**src/rtl/mu0_pkg.sv**
```systemverilog
// Shared definitions for the MU0 boot/run controller and the benches around it.
//   boot_state_t : controller FSM states
//   ADDR_W_DEF / DATA_W_DEF : default RAM geometry (4K x 16)
//   mu0_op_t / mu0_word : MU0 opcodes and a word assembler for loader images
package mu0_pkg;

  localparam int ADDR_W_DEF = 12;
  localparam int DATA_W_DEF = 16;

  typedef enum logic [2:0] {
    ST_IDLE,
    ST_LOAD,
    ST_RESET,
    ST_RUN,
    ST_DONE,
    ST_TIMEOUT
  } boot_state_t;

  typedef enum logic [3:0] {
    OP_LDA = 4'h0,
    OP_STO = 4'h1,
    OP_ADD = 4'h2,
    OP_SUB = 4'h3,
    OP_JMP = 4'h4,
    OP_JGE = 4'h5,
    OP_JNE = 4'h6,
    OP_STP = 4'h7
  } mu0_op_t;

  // Opcode in the top nibble, 12-bit operand address below it.
  function automatic logic [15:0] mu0_word(input mu0_op_t op, input logic [11:0] operand);
    return {op, operand};
  endfunction

endpackage

```
**src/rtl/mu0_cycle_counter.sv**
```systemverilog
// Saturating run-cycle counter.
//   clk, rst    : clock, async active-high reset
//   clr_i       : synchronous clear (wins over en_i)
//   en_i        : count this edge
//   count_o     : current count, sticks at all-ones
//   hit_o       : the next enabled edge brings the count to MAX_CYCLES
module mu0_cycle_counter #(
  parameter int COUNT_W    = 32,
  parameter int MAX_CYCLES = 1024
) (
  input  logic               clk,
  input  logic               rst,
  input  logic               clr_i,
  input  logic               en_i,
  output logic [COUNT_W-1:0] count_o,
  output logic               hit_o
);

  // Budget must be representable in COUNT_W bits for hit_o to ever fire.
  localparam logic [COUNT_W-1:0] HIT_VAL = COUNT_W'(MAX_CYCLES - 1);

  logic [COUNT_W-1:0] count_q, count_d;

  always_comb begin
    count_d = count_q;
    if (clr_i)                        count_d = '0;
    else if (en_i && count_q != '1)   count_d = count_q + COUNT_W'(1);
  end

  always_ff @(posedge clk or posedge rst) begin
    if (rst) count_q <= '0;
    else     count_q <= count_d;
  end

  assign count_o = count_q;
  // Looks one edge ahead so the FSM leaves RUN on the edge the count lands on the budget.
  assign hit_o   = (count_q == HIT_VAL);

endmodule

```
**src/rtl/mu0_boot_ctrl.sv**
```systemverilog
// MU0 boot and run controller.
// Streams a program image into the RAM, holds the CPU in reset for RESET_CYCLES,
// then gives the RAM bus to the CPU and watches cpu_running until halt or budget.
//   start                               : begin a load session (IDLE/DONE/TIMEOUT only)
//   load_valid/ready/data/last          : image word stream
//   cpu_running/address/read/write/writedata : CPU side of the RAM bus
//   cpu_rst                             : CPU reset (also asserted by rst)
//   mem_*                               : RAM bus
//   busy/done/timeout/cycle_count       : status
module mu0_boot_ctrl
  import mu0_pkg::*;
#(
  parameter int ADDR_W       = ADDR_W_DEF,
  parameter int DATA_W       = DATA_W_DEF,
  parameter int RESET_CYCLES = 2,
  parameter int MAX_CYCLES   = 1024,
  parameter int COUNT_W      = 32
) (
  input  logic               clk,
  input  logic               rst,
  input  logic               start,
  input  logic               load_valid,
  output logic               load_ready,
  input  logic [DATA_W-1:0]  load_data,
  input  logic               load_last,
  input  logic               cpu_running,
  input  logic [ADDR_W-1:0]  cpu_address,
  input  logic               cpu_read,
  input  logic               cpu_write,
  input  logic [DATA_W-1:0]  cpu_writedata,
  output logic               cpu_rst,
  output logic [ADDR_W-1:0]  mem_address,
  output logic               mem_read,
  output logic               mem_write,
  output logic [DATA_W-1:0]  mem_writedata,
  output logic               busy,
  output logic               done,
  output logic               timeout,
  output logic [COUNT_W-1:0] cycle_count
);

  localparam int          RC_W    = (RESET_CYCLES > 1) ? $clog2(RESET_CYCLES) : 1;
  localparam logic [RC_W-1:0] RC_LAST = RC_W'(RESET_CYCLES - 1);

  boot_state_t       state_q, state_d;
  logic [ADDR_W-1:0] addr_q, addr_d;
  logic [RC_W-1:0]   rcnt_q, rcnt_d;
  logic              done_q, done_d;
  logic              tmo_q, tmo_d;
  logic              cnt_clr, cnt_en, cnt_hit;

  mu0_cycle_counter #(
    .COUNT_W   (COUNT_W),
    .MAX_CYCLES(MAX_CYCLES)
  ) u_cnt (
    .clk    (clk),
    .rst    (rst),
    .clr_i  (cnt_clr),
    .en_i   (cnt_en),
    .count_o(cycle_count),
    .hit_o  (cnt_hit)
  );

  always_comb begin
    state_d       = state_q;
    addr_d        = addr_q;
    rcnt_d        = rcnt_q;
    done_d        = done_q;
    tmo_d         = tmo_q;
    cnt_clr       = 1'b0;
    cnt_en        = 1'b0;
    load_ready    = 1'b0;
    mem_address   = '0;
    mem_read      = 1'b0;
    mem_write     = 1'b0;
    mem_writedata = '0;

    unique case (state_q)
      ST_IDLE: begin
        addr_d  = '0;
        done_d  = 1'b0;
        tmo_d   = 1'b0;
        cnt_clr = 1'b1;
        if (start) state_d = ST_LOAD;
      end

      ST_LOAD: begin
        // ready is constant here, so valid alone marks the handshake and the write.
        load_ready    = 1'b1;
        mem_address   = addr_q;
        mem_writedata = load_data;
        mem_write     = load_valid;
        if (load_valid) begin
          // The top address ends the image even without last; no second pass.
          if (load_last || addr_q == '1) begin
            state_d = ST_RESET;
            rcnt_d  = '0;
          end else begin
            addr_d = addr_q + ADDR_W'(1);
          end
        end
      end

      ST_RESET: begin
        if (rcnt_q == RC_LAST) state_d = ST_RUN;
        else                   rcnt_d  = rcnt_q + RC_W'(1);
      end

      ST_RUN: begin
        mem_address   = cpu_address;
        mem_read      = cpu_read;
        mem_write     = cpu_write;
        mem_writedata = cpu_writedata;
        // A halt is checked first so it beats a budget hit on the same edge.
        if (!cpu_running) begin
          state_d = ST_DONE;
          done_d  = 1'b1;
        end else begin
          cnt_en = 1'b1;
          if (cnt_hit) begin
            state_d = ST_TIMEOUT;
            tmo_d   = 1'b1;
          end
        end
      end

      ST_DONE, ST_TIMEOUT: begin
        if (start) begin
          state_d = ST_LOAD;
          addr_d  = '0;
          done_d  = 1'b0;
          tmo_d   = 1'b0;
          cnt_clr = 1'b1;
        end
      end

      default: state_d = ST_IDLE;
    endcase
  end

  always_ff @(posedge clk or posedge rst) begin
    if (rst) begin
      state_q <= ST_IDLE;
      addr_q  <= '0;
      rcnt_q  <= '0;
      done_q  <= 1'b0;
      tmo_q   <= 1'b0;
    end else begin
      state_q <= state_d;
      addr_q  <= addr_d;
      rcnt_q  <= rcnt_d;
      done_q  <= done_d;
      tmo_q   <= tmo_d;
    end
  end

  // rst is folded in so the CPU is reset together with the system, not a cycle later.
  assign cpu_rst = rst || (state_q == ST_RESET) || (state_q == ST_TIMEOUT);
  assign busy    = (state_q == ST_LOAD) || (state_q == ST_RESET) || (state_q == ST_RUN);
  assign done    = done_q;
  assign timeout = tmo_q;

endmodule

```
**config.mk**
```make
export PLATFORM = asap7
export DESIGN_NAME = mu0_boot_ctrl
export DESIGN_NICKNAME = d
export VERILOG_FILES = /design/src/rtl/mu0_pkg.sv /design/src/rtl/mu0_cycle_counter.sv /design/src/rtl/mu0_boot_ctrl.sv
export SDC_FILE = /design/constraint.sdc
export NUM_CORES = 1
export LEC_CHECK = 0
export ABC_CLOCK_PERIOD_IN_PS = 380
export BUFFER_PORTS_ARGS = -buffer_cell BUFx4_ASAP7_75t_R
export CAP_MARGIN = 20
export CORE_ASPECT_RATIO = 0.5
export CORE_MARGIN = 2
export CORE_UTILIZATION = 50
export CORNER = TC
export CTS_BUF_LIST = BUFx16f_ASAP7_75t_R
export DETAILED_ROUTE_END_ITERATION = 8
export MAX_ROUTING_LAYER = M5
export PLACE_DENSITY = 0.8
export SYNTH_ARGS = -nofsm -noshare
export SYNTH_HDL_FRONTEND = slang
export SYNTH_SLANG_ARGS = --single-unit
```
**constraint.sdc**
```tcl
# times in ps, capacitances in fF
create_clock -name clk -period 380 [get_ports clk]
set_clock_uncertainty 5 [all_clocks]
set_input_delay 19 -clock clk [delete_from_list [all_inputs] [get_ports clk]]
set_output_delay 19 -clock clk [all_outputs]
set_load 2 [all_outputs]
```
==> impl_results.md, run 1 <==
- Status: completed
- Footprint of the multi-input gates: 25.2 um^2
- Clk pin slew, worst setup/hold paths: 12 ps
- GRT Residual Overflow: 0
- First-pass GRT wire length: 1930 um
- Tot Pwr: 578 uW
- Final #Nets: 601
- Routed wire length: 1230 um
- Via density per instance: 7.01
- IR drop worst, VDD: 3.97 mV
- # diodes: 0
- Syn-to-layout area delta: 38.5%
- Crit Path Max Fanout: 9
- Number of top-level pins: 119
- Dpl hpwl: 992 um
- RSZ-0062 raised after global routing: no
- Synth area leader: DFFASRHQNx1
- Clock latency on the worst-skew pair: 42 ps
- ANT nets after route: 0
- # DRC: 0
- Die X-Extent: 17.9 um
- Syn avg cell area: 0.132 um^2
- Leakage power: 0.0628 uW
- Worst-case clock buffer depth: 2
- Port bufs: 118
- CTS Root Cell: BUFx16f
- CTS tree: done
- CTS Buf Count: 5
- Max-Cap Viols: 0
- Core area: 93.3 um^2
- Pre-CTS setup slack: 18.1 ps
- Ranking of synthesized cells by area: DFFASRHQNx1, AO22x1, INVx1, OAI21x1, OR3x1
- Final WS setup: 15.1 ps
- Final setup fails: 0
- Fmax: 2.74 GHz
- # clock sinks: 50
- Row count: 25
- Synthesized cell area: 48.2 um^2
- GRT Total Usage: 0.0967
- Drt first pass iters: 6
- HP Class: in -> reg
- Share of cells above drive strength 1: 0.395
- Actual slew at the worst max-slew pin: 214 ps
- Crit path arrival time: 396 ps
- Primary FF master, synth: DFFASRHQNx1
- Die ar.: 196 um^2
- Yosys cell types: 29
- Via count of the first global-routing pass: 3836
- Most frequent cells in the layout: BUFx4, INVx1, DFFASRHQNx1, TIEHIx1, BUFx3
- Min Tclk post-route: 365 ps
- Ys Warns: 1
- Via count: 4208
- Initial drt markers: 145
- Pwr dens: 8660 mW/mm^2
- Number of fillers in the final layout: 505
- TNS Setup: 0 ps
- Register area share after synthesis: 0.393
- Crit Path Class: reg -> reg
- Hold violation total from the final report: 0
- Rel. slew slack: 0.333
- CP Launch Type: flop
- Most common cell after layout, fill and taps aside: BUFx4
- Slew Viols, Final: 0
- Largest net degree at the start of global routing: 51
- Mapped Cells: 364
- Effective utilization at floorplan: 0.517
- Register area: 19.0 um^2
- Share of the synthesized area in the top cell type: 0.393
- Cts repair resizes: 0
- Die Ht: 10.9 um
- RePlAce Congestion: 0.622
- H-Tree Level Count: 2
- Tcrit/Tclk final: 0.960
- WL per Instance: 2.04 um
- Setup crit end kind: flop
- Required time worst endpoint: 411 ps
- Fraction of registers with async set/reset: 1.00
- Register bit total from synthesis: 50
-- routing by layer --
metal	track usage	wire length, um	vias to the layer above
M3	0.143	565	324
M5	0.0344	88	0
M4	0.0260	144	79
M7	-	0	-
M6	-	0	0
M2	0.160	427	2194
M1	-	-	1611
-- worst max-delay path, cell delays in order, from the launching register on --
cell	delay (ps)
DFFASRHQNx1	66
OR5x1	62
OR5x1	67
NOR3x2	31
AO21x1	47
BUFx3	33
OAI21x1	11
OA211x2	35
-- kinds of logic (layout without fill, tap and decap cells) --
family | after synthesis | in the layout | synth area share
buffers and inverters | 75 | 212 | 0.0832
AOI/OAI and AO/OA | 95 | 95 | 0.230
xor gates and xnor gates | 10 | 10 | 0.0333
other | 1 | 50 | 0.000907
and+or+nand+nor | 133 | 133 | 0.260
DFF | 50 | 50 | 0.393
-- state kept, by name, indices dropped and copies added, names as in the netlist --
name and count:
state_q 3, done 1, addr_q 12, u_cnt.count_o 32, rcnt_q 1, timeout 1
-- final timing paths --
kind | slack [ps] | end | from | cells past startpoint
max | 15 | u_cnt.count_o[4]$_DFFE_PP0P_ | u_cnt.count_o[28]$_DFFE_PP0P_ | 7
min in group asynchronous | 31 | state_q[2]$_DFFE_PP0P_ | rst | 2
min | 7 | timeout$_DFFE_PP0P_ | cpu_running | 2
max in group asynchronous | 297 | u_cnt.count_o[1]$_DFFE_PP0P_ | rst | 2
min reg2reg | 53 | rcnt_q$_DFFE_PP0P_ | rcnt_q$_DFFE_PP0P_ | 1
max reg2reg | 15 | u_cnt.count_o[4]$_DFFE_PP0P_ | u_cnt.count_o[28]$_DFFE_PP0P_ | 7
-- where the power goes --
part,leakage [uW],internal (uW),switching (uW)
combinational,0.0529,149,158
sequential,0.00713,109,11.0
clock,0.00271,92.9,58.4
total,0.0628,351,227
-- metrics by stage --
step           utilization  hold slack [ps]  instance area [um^2]  cells
4_1_cts              0.713             5.61                  66.5    597
2_1_floorplan            -             24.1                  50.4    413
3_3_place_gp         0.694             51.0                  64.7    589
5_1_grt              0.716             5.19                  66.8    600
6_report             0.716             6.78                  66.8    600
3_5_place_dp         0.694             51.4                  64.7    589
-- Yosys cell counts, drive strengths merged (5+ instances only) --
master and n:
AND2 21, DFFASRHQN 50, OR4 13, OR2 6
AND4 8, OR3 26, AND5 5, OAI21 21
NAND2 9, OR5 6, AO21 16, AO22 25
INV 56, BUF 19, AND3 25, XNOR2 10
OA21 9, AO221 6, OA211 12, NOR2 12
-- timing repair --
item,CTS,global route
hold buffers,0,0
setup buffers,0,3
endpoints found under the setup margin,0,3
-- layout make-up --
| class | instances | share of cell area |
|---|---|---|
| timing repair buffer | 148 | 0.221 |
| tie | 50 | 0.0328 |
| tap | 50 | 0.0218 |
| multi-input combinational | 238 | 0.378 |
| clock buffer | 5 | 0.0240 |
| clock inverter | 3 | 0.00262 |
| sequential | 50 | 0.284 |
| inverter | 56 | 0.0369 |
Note: power is estimated with default switching activity, not from simulation.
==> run 2: changes to the inputs <==
CORE_ASPECT_RATIO = not set   (was 0.5)
==> run 2 against run 1 <==
Against the previous run: utilization grew 1.7 points; critical path depth shrank 1; maximum frequency grew 0.99%; power grew 0.93%; highest routed layer unchanged; non-clock buffer count shrank 2; via count grew 3.2%.
==> impl_results.md, run 2 (synthesis results as in run 1) <==
- Status: completed
- Final std cells w/o fill: 618 (+3.0%)
- Worst setup endpoint: addr_q[4]$_DFFE_PP0P_
- Max reg flops: 32 (unchanged)
- Effective utilization at floorplan: 0.525 (+0.00820)
- R2R cell count: 6 (-1)
- Port bufs: 118 (unchanged)
- WL per Instance: 2.15 um (+5.3%)
- CP Launch Type: flop
- Cts repair resizes: 0 (unchanged)
- Via count: 4344 (+3.2%)
- Fmax: 2.77 GHz (+0.99%)
- TNS Setup: 0 ps (unchanged)
- DP Area: 65.4 um^2 (+1.0%)
- Pwr dens: 8670 mW/mm^2 (+0.16%)
- Reg2reg setup slack: 19 ps (+4 ps)
- Largest net degree at the start of global routing: 51 (unchanged)
- IR drop worst, VDD: 3.97 mV (about the same)
- # DRC: 0 (unchanged)
- Worst r2r src: addr_q[1]$_DFFE_PP0P_
- Actual slew at the worst max-slew pin: 223 ps (+9.33 ps)
- GRT Residual Overflow: 0 (unchanged)
- Row count: 35 (+40%)
- Dpl hpwl: 1080 um (+8.8%)
- Final Cell Area: 67.3 um^2 (+0.76%)
- CTS Buf Count: 5 (unchanged)
- Most frequent cells in the layout: BUFx4, INVx1, DFFASRHQNx1, TIEHIx1, BUFx3
- Final #Nets: 599 (-0.33%)
- HP Class: in -> reg
- GRT Total Usage: 0.107 (+0.00994)
- Most common cell after layout, fill and taps aside: BUFx4
- Syn-to-layout area delta: 39.6%
- Required time worst endpoint: 399 ps (-12 ps)
- Setup crit end kind: flop
- # diodes: 0 (unchanged)
- Placed Cells: 610 (+3.6%)
- Setup bufs post-CTS: 0 (unchanged)
- Rel. slew slack: 0.303 (-0.0292)
- Critical path launch point: addr_q[1]$_DFFE_PP0P_
- CTS tree: done
- Via count of the first global-routing pass: 3959 (+3.2%)
- Final WS setup: 18.7 ps (+3.57 ps)
- Number of top-level pins: 119 (unchanged)
- R2r endpoint: addr_q[4]$_DFFE_PP0P_
- First-pass GRT wire length: 2080 um (+7.6%)
- Tcrit/Tclk final: 0.951 (-0.00941)
- Cts hold-fix bufs: 0 (unchanged)
- Max-Cap Viols: 0 (unchanged)
- Initial drt markers: 113 (-22%)
- Worst-case clock buffer depth: 2 (unchanged)
- Final setup fails: 0 (unchanged)
- CTS Root Cell: BUFx16f
- Die ar.: 191 um^2 (-2.4%)
- Slew Viols, Final: 0 (unchanged)
- Via density per instance: 7.03 (+0.23%)
- Crit Path Class: reg -> reg
- Min Tclk post-route: 361 ps (-3.57 ps)
- Die X-Extent: 13.8 um (-23%)
- Core area: 91.9 um^2 (-1.6%)
- Leakage power: 0.0628 uW (about the same)
- Clk pin slew, worst setup/hold paths: 12 ps (about the same)
- Share of cells above drive strength 1: 0.394 (about the same)
- H-Tree Level Count: 2 (unchanged)
- Die Ht: 13.8 um (+26%)
- RSZ-0062 raised after global routing: no
- RePlAce Congestion: 0.676 (+8.5%)
- Hold violation total from the final report: 0 (unchanged)
- Crit Path Max Fanout: 8 (-1)
- # clock sinks: 50 (unchanged)
- Crit path arrival time: 380 ps (-15 ps)
- ANT nets after route: 0 (unchanged)
- Routed wire length: 1330 um (+8.4%)
- Pre-CTS setup slack: 16.6 ps (-1.54 ps)
- Clock latency on the worst-skew pair: 42 ps (about the same)
- Drt first pass iters: 3 (-3)
-- run 2: cell count changes in the layout (fill, tap and decap cells not counted), sizes merged --
cell,delta
BUF,-2
-- run 2: cell type report --
class | instances | area, um^2
tap | 70 | 2.04
clock inverter | 3 | 0.262
timing repair buffer | 146 | 14.6
clock buffer | 5 | 1.60
tie | 50 | 2.19
fill | 497 | 24.6
inverter | 56 | 2.48
multi-input combinational | 238 | 25.2
sequential | 50 | 19.0
-- run 2: worst min-delay path by stage --
stage / from / end / slack [ps] / cells past startpoint
final: cpu_running / timeout$_DFFE_PP0P_ / 7 / 2
after global routing: cpu_running / timeout$_DFFE_PP0P_ / 5 / 2
after CTS: cpu_running / timeout$_DFFE_PP0P_ / 6 / 2
after detailed placement: cpu_running / timeout$_DFFE_PP0P_ / 51 / 2
after global placement: cpu_running / timeout$_DFFE_PP0P_ / 51 / 2
after floorplan: cpu_running / timeout$_DFFE_PP0P_ / 24 / 1
-- run 2: worst max-delay path: stages (launching register included) --
cell and delay (ps):
DFFASRHQNx1 76, OR5x1 65, OR4x1 53, OA211x2 41, OR2x2 31, NAND2x1 33, AO221x1 37
-- run 2: through the flow --
step,total power (uW),hold WS (ps),utilization
final,584,6.97,0.733
after global routing,606,5.13,0.733
after CTS,585,5.93,0.732
after detailed placement,426,51.3,0.712
after global placement,424,50.7,0.712
after floorplan,318,24.1,-
-- run 2: routing by layer --
metal / GRT usage / wire length (um)
M6: - / 0
M4: 0.0261 / 152
M2: 0.180 / 467
M7: - / 0
M3: 0.164 / 628
M5: 0.0280 / 79
-- run 2: power by group --
group | internal, uW | switching, uW
registers | 109 | 14.1
logic | 145 | 157
clock network | 95.1 | 63.7
